<file path="config.mk">
export PLATFORM = asap7
export DESIGN_NAME = skid_pipe
export DESIGN_NICKNAME = d
export VERILOG_FILES = /design/src/rtl/skid_pipe.sv
export SDC_FILE = /design/constraint.sdc
export NUM_CORES = 1
export LEC_CHECK = 0
export ABC_AREA = 1
export BUFFER_PORTS_ARGS = -buffer_cell BUFx4_ASAP7_75t_R
export CAP_MARGIN = 25
export CORE_ASPECT_RATIO = 1.4
export CORE_UTILIZATION = 35
export CORNER = WC
export CTS_CLUSTER_SIZE = 30
export DETAILED_ROUTE_END_ITERATION = 6
export PLACE_DENSITY = 0.63
export REMOVE_ABC_BUFFERS = 1
export SLEW_MARGIN = 20
export SYNTH_ARGS = -nofsm -noshare
export SYNTH_HDL_FRONTEND = slang
export SYNTH_SLANG_ARGS = --single-unit
</file>
<file path="constraint.sdc">
# times in ps, capacitances in fF
create_clock -name clk -period 900 [get_ports clk]
set_input_delay 90 -clock clk [delete_from_list [all_inputs] [get_ports clk]]
set_output_delay 90 -clock clk [all_outputs]
set_load 2 [all_outputs]
</file>
<file path="src/rtl/skid_pipe.sv">
// Ready-path register slice: a chain of two-entry skid stages that registers
// the upstream ready while keeping full throughput; PIPE_EN=0 is a wire-through.
module skid_pipe #(
  parameter int DATA_WIDTH = 8,
  parameter bit PIPE_EN    = 1'b1,
  parameter int STAGES     = 1,
  parameter int CNT_W      = $clog2(2*STAGES+1)
) (
  input  logic                  clk,
  input  logic                  rstn,
  input  logic [DATA_WIDTH-1:0] tdata_i,
  input  logic                  tvalid_i,
  output logic                  tready_i,
  output logic [DATA_WIDTH-1:0] tdata_o,
  output logic                  tvalid_o,
  input  logic                  tready_o,
  output logic [CNT_W-1:0]      occ
);

  if (PIPE_EN) begin : g_pipe
    logic [STAGES-1:0]     w_ov;
    logic [STAGES-1:0]     w_rq;
    logic [STAGES-1:0]     w_ov_n;
    logic [STAGES-1:0]     w_sv_n;
    logic [DATA_WIDTH-1:0] w_od [STAGES];
    logic [CNT_W-1:0]      w_occ_n;
    logic [CNT_W-1:0]      r_occ;

    for (genvar gi = 0; gi < STAGES; gi++) begin : g_stage
      logic                  r_ov;
      logic                  r_sv;
      logic                  r_rq;
      logic [DATA_WIDTH-1:0] r_od;
      logic [DATA_WIDTH-1:0] r_sd;
      logic                  w_in_valid;
      logic [DATA_WIDTH-1:0] w_in_data;
      logic                  w_out_ready;
      logic                  w_acc;
      logic                  w_drn;
      logic                  w_ov_nx;
      logic                  w_sv_nx;

      if (gi == 0) begin : g_head
        assign w_in_valid = tvalid_i;
        assign w_in_data  = tdata_i;
      end else begin : g_link
        assign w_in_valid = w_ov[gi-1];
        assign w_in_data  = w_od[gi-1];
      end

      // The downstream "ready" of a stage is the registered ready of the next one.
      if (gi == STAGES-1) begin : g_tail
        assign w_out_ready = tready_o;
      end else begin : g_mid
        assign w_out_ready = w_rq[gi+1];
      end

      assign w_acc = w_in_valid & r_rq;
      assign w_drn = r_ov & w_out_ready;

      always_comb begin
        w_ov_nx = r_ov;
        w_sv_nx = r_sv;
        if (!r_ov || w_drn) begin
          if (r_sv) begin
            w_ov_nx = 1'b1;
            w_sv_nx = 1'b0;
          end else begin
            w_ov_nx = w_acc;
          end
        end else if (w_acc) begin
          w_sv_nx = 1'b1;
        end
      end

      always_ff @(posedge clk or negedge rstn) begin
        if (!rstn) begin
          r_ov <= 1'b0;
          r_sv <= 1'b0;
          r_rq <= 1'b0;
          r_od <= '0;
          r_sd <= '0;
        end else begin
          r_ov <= w_ov_nx;
          r_sv <= w_sv_nx;
          r_rq <= ~w_sv_nx;
          if (!r_ov || w_drn) begin
            if (r_sv) begin
              r_od <= r_sd;
            end else if (w_acc) begin
              r_od <= w_in_data;
            end
          end else if (w_acc) begin
            r_sd <= w_in_data;
          end
        end
      end

      assign w_ov[gi]   = r_ov;
      assign w_rq[gi]   = r_rq;
      assign w_od[gi]   = r_od;
      assign w_ov_n[gi] = w_ov_nx;
      assign w_sv_n[gi] = w_sv_nx;
    end

    // Occupancy is built from next-state bits so it stays aligned with the flops.
    always_comb begin
      w_occ_n = '0;
      for (int i = 0; i < STAGES; i++) begin
        w_occ_n = w_occ_n + CNT_W'(w_ov_n[i]) + CNT_W'(w_sv_n[i]);
      end
    end

    always_ff @(posedge clk or negedge rstn) begin
      if (!rstn) begin
        r_occ <= '0;
      end else begin
        r_occ <= w_occ_n;
      end
    end

    assign tready_i = w_rq[0];
    assign tvalid_o = w_ov[STAGES-1];
    assign tdata_o  = w_od[STAGES-1];
    assign occ      = r_occ;
  end else begin : g_bypass
    logic w_unused;
    assign w_unused = &{1'b0, clk, rstn};
    assign tready_i = tready_o;
    assign tvalid_o = tvalid_i;
    assign tdata_o  = tdata_i;
    assign occ      = '0;
  end

endmodule

</file>
======== After elaboration in Yosys (flattened, before gate mapping) ========
Index checks and enable logic that the tools add are counted.
operators by class
  add/sub/neg operators ................... 1
  muxes and demuxes ....................... 6
  bitwise logic cells ..................... 4
  reduce and logical (&&, ||, !) cells .... 5
operator list
  kind                number
  $mux W8             2
  $mux W1             4
  $reduce_and A2 Y1   2
  $add A1 B1 Y2       1
  $and A1 B1 Y1       2
  $not A1 Y1          2
  $reduce_bool A2 Y1  1
  $logic_not A1 Y1    1
  $logic_or A1 B1 Y1  1
storage, ports and cells
  bits in registers ....................... 21
  output and inout port bits .............. 12

======== Depth between registers and ports, before layout ========
Gate-level depths: netlist of the first run.
  word-level depth ........................ 4
  mapped depth ............................ 6
  depth with buffers taken out ............ 5

======== Least setup slack after synthesis of the first run ========
No wires, ideal clock.
  path type ............................... register to register
  from .................................... register g_pipe.g_stage[0].r_sv
  to ...................................... register g_pipe.r_occ[0], in the netlist occ[0]
  setup time .............................. 33.4 ps
  data arrival time ....................... 303.7 ps
  data required time ...................... 866.6 ps
  setup slack ............................. 562.9 ps
  stages on the path, launching flop included .. 7
  path buffers ............................ 1
  clock period less this slack ............ 337.1 ps
  cells stage by stage .................... DFFASRHQNx1 > BUFx12f > INVx8 > AOI21x1 > NOR2x2 > INVx5 > AND2x4
between the ends
  longest elaborated chain between the ends .. 3
  elaborated cells on any way between the ends .. 5
ends and longest elaborated chain
  item                           RTL line  text
  start: declaration             31        logic r_sv;
  start signal: assignment       85        r_sv <= w_sv_nx;
  $mux W1                        71        end else if (w_acc) begin
  $mux W1                        64        if (!r_ov || w_drn) begin
  via g_pipe.g_stage[0].w_sv_nx  41        logic w_sv_nx;
  $add A1 B1 Y2                  110       w_occ_n = w_occ_n + CNT_W'(w_ov_n[i]) + CNT_W'(w_sv_n[i]);
  via g_pipe.w_occ_n[0]          26        logic [CNT_W-1:0] w_occ_n;
  end signal: assignment         118       r_occ <= w_occ_n;
  end: declaration               27        logic [CNT_W-1:0] r_occ;
The timed path passes the listed nets, and every way through them passes these cells.
A chain may end at the register's enable or synchronous reset.

======== Worst setup path after layout of the first run ========
  from .................................... register g_pipe.g_stage[0].r_ov, in the netlist tvalid_o
  to ...................................... register g_pipe.g_stage[0].r_od[2], in the netlist tdata_o[2]
between the ends
  longest elaborated chain between the ends .. 3
  elaborated cells on any way between the ends .. 4
ends and longest elaborated chain
  item                                                      RTL line  text
  start: declaration                                        30        logic r_ov;
  start signal: assignment                                  84        r_ov <= w_ov_nx;
  $and A1 B1 Y1 / $logic_not A1 Y1 (equally long branches)  59, 87
  $logic_or A1 B1 Y1 (*)                                    87        if (!r_ov || w_drn) begin
  $reduce_and A2 Y1 (no line) (*)                           --
  end signal: assignment                                    89        r_od <= r_sd;
  end signal: assignment                                    91        r_od <= w_in_data;
  end: declaration                                          33        logic [DATA_WIDTH-1:0] r_od;
Mark *: on every way between the ends. The rest lies on a longest branch, timed or not.

==> impl_results.md, run 1 <==
- PD cells: around 3000 nW/um^2
- CTS Buf Count: 3
- Critical R2R Capture: tdata_o[2]$_DFFE_PN0P_
- Worst Tran Pin Value: between 150 and 200 ps
- GRT Residual Overflow: 0
- Initial Utilization: 0.369
- Largest net degree at the start of global routing: 21
- Total track usage: 0.0473
- Routed vias/inst: ~5.2
- RSZ-0062 raised after global routing: no
- Layout Cells excl Fill: slightly below 200
- P_leak: roughly 170 nW
- Core area: around 42 sq um
- Flop and latch count out of synthesis: 20
- Worst-Skew Late Latency: between 60 and 70 ps
- CTS tree: built
- Reg2reg path depth: 4
- PortBufs: 23
- DRT Wirelength: 270 um
- Pre-Repair DR Iteration Count: 2
- Bufs on Longest Clock Path: 2
- Antenna diode count: 0
- Dpl cells: between 150 and 200
- Status: complete, no violations
- Final worst setup slack: ~500 ps
- Setup tns final: 0 ps
- WL M2: approximately 90 um
- Slew headroom: 0.465
- Sequential-to-total area share from yosys stat: 0.488
- Max-cap violations: 0
- Fillers: between 200 and 250
- Top sig layer: M5
- Hold buffers post-CTS: 0
- Synth warn: 1
- I/O pins: 24
- IR drop worst, VDD: about 1.2 mV
- M4 wire len: around 20 um
- Tmin final: approximately 400 ps
- Synth cell types: 16
- Final core utilization: 0.479
- Fin crit share: 0.450
- Vias in the first global route: 984
- Crit-path max FO: 18
- Worst Hold Slack: approximately 24 ps
- Fmax: ~2.5 GHz
- Std-Cell Rows: 28
- Crit path DAT: between 400 and 500 ps
- Clock sink count: 20
- Clk slew on worst S/H paths: roughly 50 ps
- Crit end category: flop
- Routed wire per std cell: about 1.4 um
- Syn_area_per_cell: approximately 0.16 sq um
- First-pass GRT wire length: about 450 um
- Worst Hold Class: in -> async
- FF-to-FF Start: tvalid_o$_DFF_PN0_
- M3 WL post-DR: ~140 um
- Largest cells by area after synthesis: DFFASRHQNx1 49%, OAI21x1 19%, NAND3x1 8.3%
- # setup viols final: 0
- Cell Area, Placed: 19.9 sq um
- CP endpoint: tdata_o[2]$_DFFE_PN0P_
- Critical path origin: tvalid_o$_DFF_PN0_
- Full die area: 75.4 sq um
- Design area: between 20 and 25 sq um
- Area Growth Syn to Fin: 29.8%
- Top cell type's share of synthesized area: 0.488
- Routed vias: around 1000
- H-tree Lvls: 1
- Critical path class: reg -> reg
- Placer Congestion: roughly 0.48
- Slew Viols, Final: 0
- Pre-CTS worst setup slack: around 500 ps
- CTS root buffer: BUFx2
- Final nets: 152
- Post-CTS sizing: 0
- Final Power: 59.8 uW
- Slack of the worst reg-to-reg path: 495 ps
- Synthesized area: approximately 16 sq um
- Endpoints failing hold: 0
- ANT nets after route: 0
- DP HPWL: between 200 and 250 um
- Post-Synthesis Cells: between 90 and 100
- Die Wd: approximately 7.6 um
- Number of remaining DRC errors: 0
- Most area-hungry cell type in the Yosys netlist: DFFASRHQNx1
- DIE HEIGHT: 9.88 um
- Layout cell share with drive strength beyond 1: 0.312
- Startpoint Class: flop
- Required @ worst endpoint: about 940 ps
- Post-CTS Setup Inserts: 0
- Setup Skew: roughly 5.3 ps
- Initial drt markers: 19
## how the worst min path moves through the flow
stage | slack [ps] | start | depth (start not counted) | endpoint
global route | 22 | rstn | 1 | tdata_o[5]$_DFFE_PN0P_
finish | 24 | rstn | 1 | tready_i$_DFF_PN0_
CTS | 23 | rstn | 1 | g_pipe.g_stage[0].r_sd[7]$_DFFE_PN0P_
floorplan | 62 | rstn | 0 | g_pipe.g_stage[0].r_sd[0]$_DFFE_PN0P_
global placement | 81 | g_pipe.g_stage[0].r_sd[7]$_DFFE_PN0P_ | 1 | g_pipe.g_stage[0].r_sd[7]$_DFFE_PN0P_
detailed placement | 82 | g_pipe.g_stage[0].r_sd[6]$_DFFE_PN0P_ | 1 | g_pipe.g_stage[0].r_sd[6]$_DFFE_PN0P_
## Yosys cell counts
| cell type | number |
|---|---|
| INVx1 | 12 |
| AND2x4 | 1 |
| OA21x2 | 8 |
| AOI21x1 | 1 |
| NOR2x2 | 3 |
| BUFx2 | 3 |
| NAND2x1 | 9 |
| INVx5 | 1 |
| DFFASRHQNx1 | 20 |
| BUFx12f | 1 |
| NAND3x1 | 8 |
| INVx8 | 1 |
| INVx2 | 1 |
| TIEHIx1 | 1 |
| OAI21x1 | 25 |
| AND2x2 | 1 |
## power by group
part	internal, mW	switching [mW]	total [mW]
sequential	0.0246	0.00255	0.0272
clock	0.00271	0.00590	0.00861
combinational	0.0106	0.0133	0.0240
## critical path, cell delays in order (launching register included)
cell	delay, ps
DFFASRHQNx1	110
NOR2x2	76
INVx1	69
OAI21x1	77
OAI21x1	36
## layer usage
layer,vias to the layer above,GRT usage
M1,374,-
M2,549,0.0962
M3,58,0.0960
M4,20,0.0137
M5,0,0.0249
M6,0,0
M7,-,0
## registers in the layout, summed over array words and instances, names as in the netlist
name / count
g_pipe.g_stage.r_sd: 8
tdata_o: 8
g_pipe.g_stage.r_sv: 1
occ: 1
tready_i: 1
tvalid_o: 1
## cells by family (layout without fill, tap and decap cells)
kind of cell,count (synthesis),count (layout),share of synthesized area
AOI/OAI and AO/OA,34,34,0.248
buffers and inverters,19,42,0.0845
other,1,20,0.00282
DFF,20,20,0.488
and+or+nand+nor,22,22,0.177
## layout by cell type (no fill, tap or decap), drive strengths merged
cell,count
INV,15
DFFASRHQN,20
OA21,8
AOI21,1
NAND2,9
BUF,27
NOR2,3
NAND3,8
AND2,2
TIEHI,20
OAI21,25
## cell type report
cell class,instances,area (sq um),area share
Clock buffer,3,0.219,0.0109
Inverter,15,0.831,0.0412
Multi-Input combinational cell,56,6.59,0.327
Sequential cell,20,7.58,0.376
Tap cell,56,1.63,0.0810
Tie cell,20,0.875,0.0434
Timing Repair Buffer,24,2.42,0.120
No activity file was read; power rests on OpenSTA's default activity.
==> run 2: changes to the inputs <==
PLACE_DENSITY = 0.65   (was 0.63)
clock period = 330 ps   (was 900 ps; I/O delays follow)
==> run 2 against run 1 <==
Clock power rose to 3.7 times the previous value. Maximum frequency rose by 28%. Design area rose by 4.0%. Routed wire length fell by 4.1%. Die area did not move. Clock-buffer cell count rose by 1. Global-route usage fell by 0.12 points. Sequential share of layout area fell by 1.4 points. Power rose to 2.9 times the previous value. First-iteration DRC count fell by 47%. Hold slack got worse by 19 ps. Critical path type unchanged. Critical endpoint is now tdata_o[5]$_DFFE_PN0P_.
==> impl_results.md, run 2 (synthesized netlist as in run 1, its figures left out) <==
- Number of remaining DRC errors: 0
- Largest net degree at the start of global routing: 21
- Initial Utilization: 0.369
- Dpl cells: 195
- Die Wd: ~7.6 um
- Fmax: between 3 and 4 GHz
- Clock sink count: 20
- RSZ-0062 raised after global routing: no
- DRT Wirelength: ~260 um
- Required @ worst endpoint: ~370 ps
- Bufs on Longest Clock Path: 2
- Most frequent cells in the layout: 25 x OAI21x1, 23 x BUFx4, 20 x DFFASRHQNx1, 20 x TIEHIx1, 12 x INVx1
- PD cells: between 8000 and 9000 nW/um^2
- Most common cell after layout, fill and taps aside: OAI21x1
- Cell Area, Placed: 20.3 sq um
- Status: complete, no violations
- Fillers: around 220
- Initial drt markers: 10
- Critical R2R Capture: tdata_o[5]$_DFFE_PN0P_
- Worst-Skew Late Latency: a little under 70 ps
- PortBufs: 23
- Slew Viols, Final: 0
- P_leak: 184 nW
- Setup Skew: between 5 and 6 ps
- CTS root buffer: BUFx2
- IR drop worst, VDD: roughly 3.4 mV
- Crit-path max FO: 16
- Register area: 7.58 sq um
- Startpoint Class: flop
- I/O pins: 24
- CTS Buf Count: 3
- Full die area: 75.4 sq um
- H-tree Lvls: 1
- Max-cap violations: 0
- First-pass GRT wire length: roughly 450 um
- Vias in the first global route: 1064
- Routed vias: 1006
- Total track usage: 0.0460
- Reg2reg path depth: 4
- Slew headroom: 0.584
- Critical path origin: g_pipe.g_stage[0].r_sv$_DFF_PN0_
- Multi-input gate area: about 6.6 sq um
- CP endpoint: tdata_o[5]$_DFFE_PN0P_
- Design area: ~21 sq um
- Worst Hold Slack: between 5 and 6 ps
- Routed vias/inst: roughly 5.0
- Final nets: 159
- CTS tree: built
- Worst Hold Class: in -> reg
- Critical path class: reg -> reg
- Fin crit share: 0.958
- Antenna diode count: 0
- Crit end category: flop
- Std-Cell Rows: 28
- Placer Congestion: 0.478
- # setup viols final: 0
- Crit path DAT: between 300 and 400 ps
- Pre-Repair DR Iteration Count: 2
- Layout cell share with drive strength beyond 1: 0.349
- DIE HEIGHT: around 9.9 um
- GRT Residual Overflow: 0
- Tmin final: ~320 ps
- Area Growth Syn to Fin: 34.9%
- Final Power: 174 uW
- ANT nets after route: 0
- Slack of the worst reg-to-reg path: approximately 14 ps
- Layout Cells excl Fill: 202
- Worst Tran Pin Value: about 130 ps
- Clk slew on worst S/H paths: between 50 and 60 ps
- DP HPWL: approximately 210 um
- FF-to-FF Start: g_pipe.g_stage[0].r_sv$_DFF_PN0_
- Core area: approximately 42 sq um
- Endpoints failing hold: 0
- Routed wire per std cell: 1.28 um
run 2: report_power, final:
group / switching [mW] / total (mW) / internal (mW)
sequential: 0.00759 / 0.0747 / 0.0670
combinational: 0.0358 / 0.0671 / 0.0311
clock: 0.0166 / 0.0319 / 0.0153
total: 0.0600 / 0.174 / 0.113
run 2: timing repair:
action                                  in CTS  in global routing
gates resized for setup                      0                  0
setup buffers                                0                  1
endpoints found under the hold margin       20                  0
endpoints found under the setup margin       0                  5
hold buffers                                 2                  0
run 2: worst min-delay path by stage:
stage	to	start	depth (start not counted)
after CTS	g_pipe.g_stage[0].r_sd[5]$_DFFE_PN0P_	tdata_i[5]	3
after detailed placement	occ[0]$_DFF_PN0_	rstn	1
after floorplan	g_pipe.g_stage[0].r_sd[0]$_DFFE_PN0P_	rstn	0
after global routing	g_pipe.g_stage[0].r_sd[6]$_DFFE_PN0P_	tdata_i[6]	3
final	g_pipe.g_stage[0].r_sd[6]$_DFFE_PN0P_	tdata_i[6]	3
after global placement	occ[0]$_DFF_PN0_	rstn	1
run 2: cell type report:
type	count	share of cell area
timing repair buffer	31	0.145
inverter	15	0.0397
tap	56	0.0779
tie	20	0.0418
multi-input combinational	56	0.315
clock buffer	4	0.0188
sequential	20	0.362
run 2: stage by stage:
step	setup TNS (ps)	worst slack (ps)	util
3_3_place_gp	0	20.8	0.482
4_1_cts	0	8.61	0.495
5_1_grt	0	4.85	0.498
6_report	0	13.8	0.498
3_5_place_dp	0	15.7	0.482
2_1_floorplan	-746	-95.9	-
run 2: per-layer routing:
metal  track usage  vias up  wire length [um]
M3          0.0951       48               134
M4          0.0126       20                12
M7               0        -                 0
M6               0        0                 0
M1               -      389                 -
M5          0.0249        0                16
M2          0.0915      549                95
run 2: critical path: stages, from the launching register on:
cell and delay (ps):
DFFASRHQNx1 128, BUFx2 86, NAND2x1 24, OA21x2 30, OAI21x1 18
==> run 3: changes to the inputs <==
CELL_PAD_IN_SITES_DETAIL_PLACEMENT = 0   (was not set)
CELL_PAD_IN_SITES_GLOBAL_PLACEMENT = 2   (was not set)
CORE_ASPECT_RATIO = not set   (was 1.4)
CORE_UTILIZATION = 33   (was 35)
HOLD_SLACK_MARGIN = 8.0   (was not set)
PLACE_DENSITY = 0.82   (was 0.65)
==> run 3 against run 2 <==
Clock power about the same. Cell count up 1.5%. Hold slack better by 15 ps. Power up 1.5%.
==> impl_results.md, run 3 (synthesized netlist as in run 1, its figures left out) <==
- First-pass GRT wire length: approximately 480 um
- ANT nets after route: 0
- Antenna diode count: 0
- H-tree Lvls: 1
- Most frequent cells in the layout: 25 x OAI21x1, 23 x BUFx4, 20 x DFFASRHQNx1, 20 x TIEHIx1, 16 x BUFx2
- Routed wire per std cell: 1.40 um
- DIE HEIGHT: roughly 8.9 um
- Routed vias: between 1000 and 1500
- Clk slew on worst S/H paths: about 50 ps
- Required @ worst endpoint: between 300 and 400 ps
- Largest net degree at the start of global routing: 21
- CTS Buf Count: 3
- Most common cell after layout, fill and taps aside: OAI21x1
- Crit path DAT: ~360 ps
- Crit-path max FO: 16
- I/O pins: 24
- Slew headroom: 0.583
- Design area: roughly 21 sq um
- IR drop worst, VDD: roughly 1.5 mV
- Fmax: around 3.2 GHz
- Final worst setup slack: between 10 and 15 ps
- Reg2reg path depth: 4
- Critical path class: reg -> reg
- Worst hold start: tvalid_i
- Fin crit share: 0.960
- Final Power: 176 uW
- Initial Utilization: 0.338
- RSZ-0062 raised after global routing: no
- Total track usage: 0.0484
- PD cells: roughly 8200 nW/um^2
- Bufs on Longest Clock Path: 2
- Number of remaining DRC errors: 0
- DRT Wirelength: around 290 um
- Status: complete, no violations
- Full die area: just under 80 sq um
- # setup viols final: 0
- Max-cap violations: 0
- Placer Congestion: between 0.4 and 0.5
- Final core utilization: 0.467
- Die Wd: between 8 and 9 um
- Slack of the worst reg-to-reg path: about 13 ps
- Setup Skew: 6.93 ps
- CP peak stage delay: around 130 ps
- CTS root buffer: BUFx2
- DP HPWL: about 220 um
- Startpoint Class: flop
- Endpoints failing hold: 0
- PortBufs: 23
- Hold path depth: 4
- Cell Area, Placed: approximately 20 sq um
- Slowest stage cell on the critical path: DFFASRHQNx1
- Crit end category: flop
- Layout cell share with drive strength beyond 1: 0.387
- Initial drt markers: 21
- Worst Hold Class: in -> reg
- Worst Tran Pin Value: 133 ps
- Worst-Skew Late Latency: slightly below 70 ps
- Area Growth Syn to Fin: 38.0%
- Critical R2R Capture: tdata_o[5]$_DFFE_PN0P_
- Pre-Repair DR Iteration Count: 5
- Pre-CTS worst setup slack: about 7.6 ps
- Cells along the critical path: BUFx2 -> NAND2x1 -> OA21x2 -> OAI21x1
- Clock sink count: 20
- P_leak: between 150 and 200 nW
- Final nets: between 150 and 200
- Slew Viols, Final: 0
- Core area: 45.9 sq um
- Tmin final: about 320 ps
- CTS tree: built
- Vias in the first global route: 1010
- Routed vias/inst: roughly 5.2
- FF-to-FF Start: g_pipe.g_stage[0].r_sv$_DFF_PN0_
- Std-Cell Rows: 25
- GRT Residual Overflow: 0
- Worst hold path endpoint: tdata_o[2]$_DFFE_PN0P_
- Fillers: ~230
run 3: layout make-up:
| type | count | area (sq um) | area share |
|---|---|---|---|
| well taps | 50 | 1.46 | 0.0680 |
| repair buffers | 40 | 3.70 | 0.173 |
| flip-flops and latches | 20 | 7.58 | 0.354 |
| multi-input cells | 56 | 6.59 | 0.307 |
| tie cells | 20 | 0.875 | 0.0408 |
| clock buffers | 4 | 0.394 | 0.0184 |
| inverters | 15 | 0.831 | 0.0388 |
run 3: worst max-delay path by stage:
stage,end,slack (ps),startpoint
2_1_floorplan,occ[0]$_DFF_PN0_,-96,g_pipe.g_stage[0].r_sv$_DFF_PN0_
3_3_place_gp,tdata_o[6]$_DFFE_PN0P_,13,tvalid_o$_DFF_PN0_
5_1_grt,tdata_o[5]$_DFFE_PN0P_,6,g_pipe.g_stage[0].r_sv$_DFF_PN0_
6_report,tdata_o[5]$_DFFE_PN0P_,13,g_pipe.g_stage[0].r_sv$_DFF_PN0_
4_1_cts,tdata_o[3]$_DFFE_PN0P_,2,g_pipe.g_stage[0].r_sv$_DFF_PN0_
3_5_place_dp,tdata_o[4]$_DFFE_PN0P_,8,g_pipe.g_stage[0].r_sv$_DFF_PN0_
run 3: report_power, final:
| part | switching, mW | internal [mW] |
|---|---|---|
| clock | 0.0168 | 0.0153 |
| combinational | 0.0369 | 0.0323 |
| sequential | 0.00762 | 0.0670 |
run 3: per-layer routing:
layer	routed length, um	vias up	track usage	part of all wire
M4	27	13	0.0185	0.094
M3	141	55	0.0935	0.49
M2	110	586	0.109	0.38
M1	-	407	-	-
M5	9	0	0.0150	0.031
M6	0	0	0	0
M7	0	-	0	0
run 3: stage by stage:
step	hold slack, ps	std cells	TNS [ps]
after detailed placement	52.0	189	0
after CTS	20.2	203	0
after global placement	52.4	189	0
after floorplan	4.75	111	-746
after global routing	18.1	205	0
final	20.3	205	0
run 3: worst max-delay path: cells and delay by family (launching register included):
family	cells	cell delay [ps]
AO/OA/AOI/OAI	2	48
AND/OR/NAND/NOR	1	25
flip-flops	1	128
buffers and inverters	1	89
run 3: timing repair:
item | in CTS | in global routing
gates resized for setup | 0 | 0
hold endpoints to repair | 28 | 0
setup buffers | 0 | 2
setup endpoints to repair | 0 | 7
hold buffers | 10 | 0
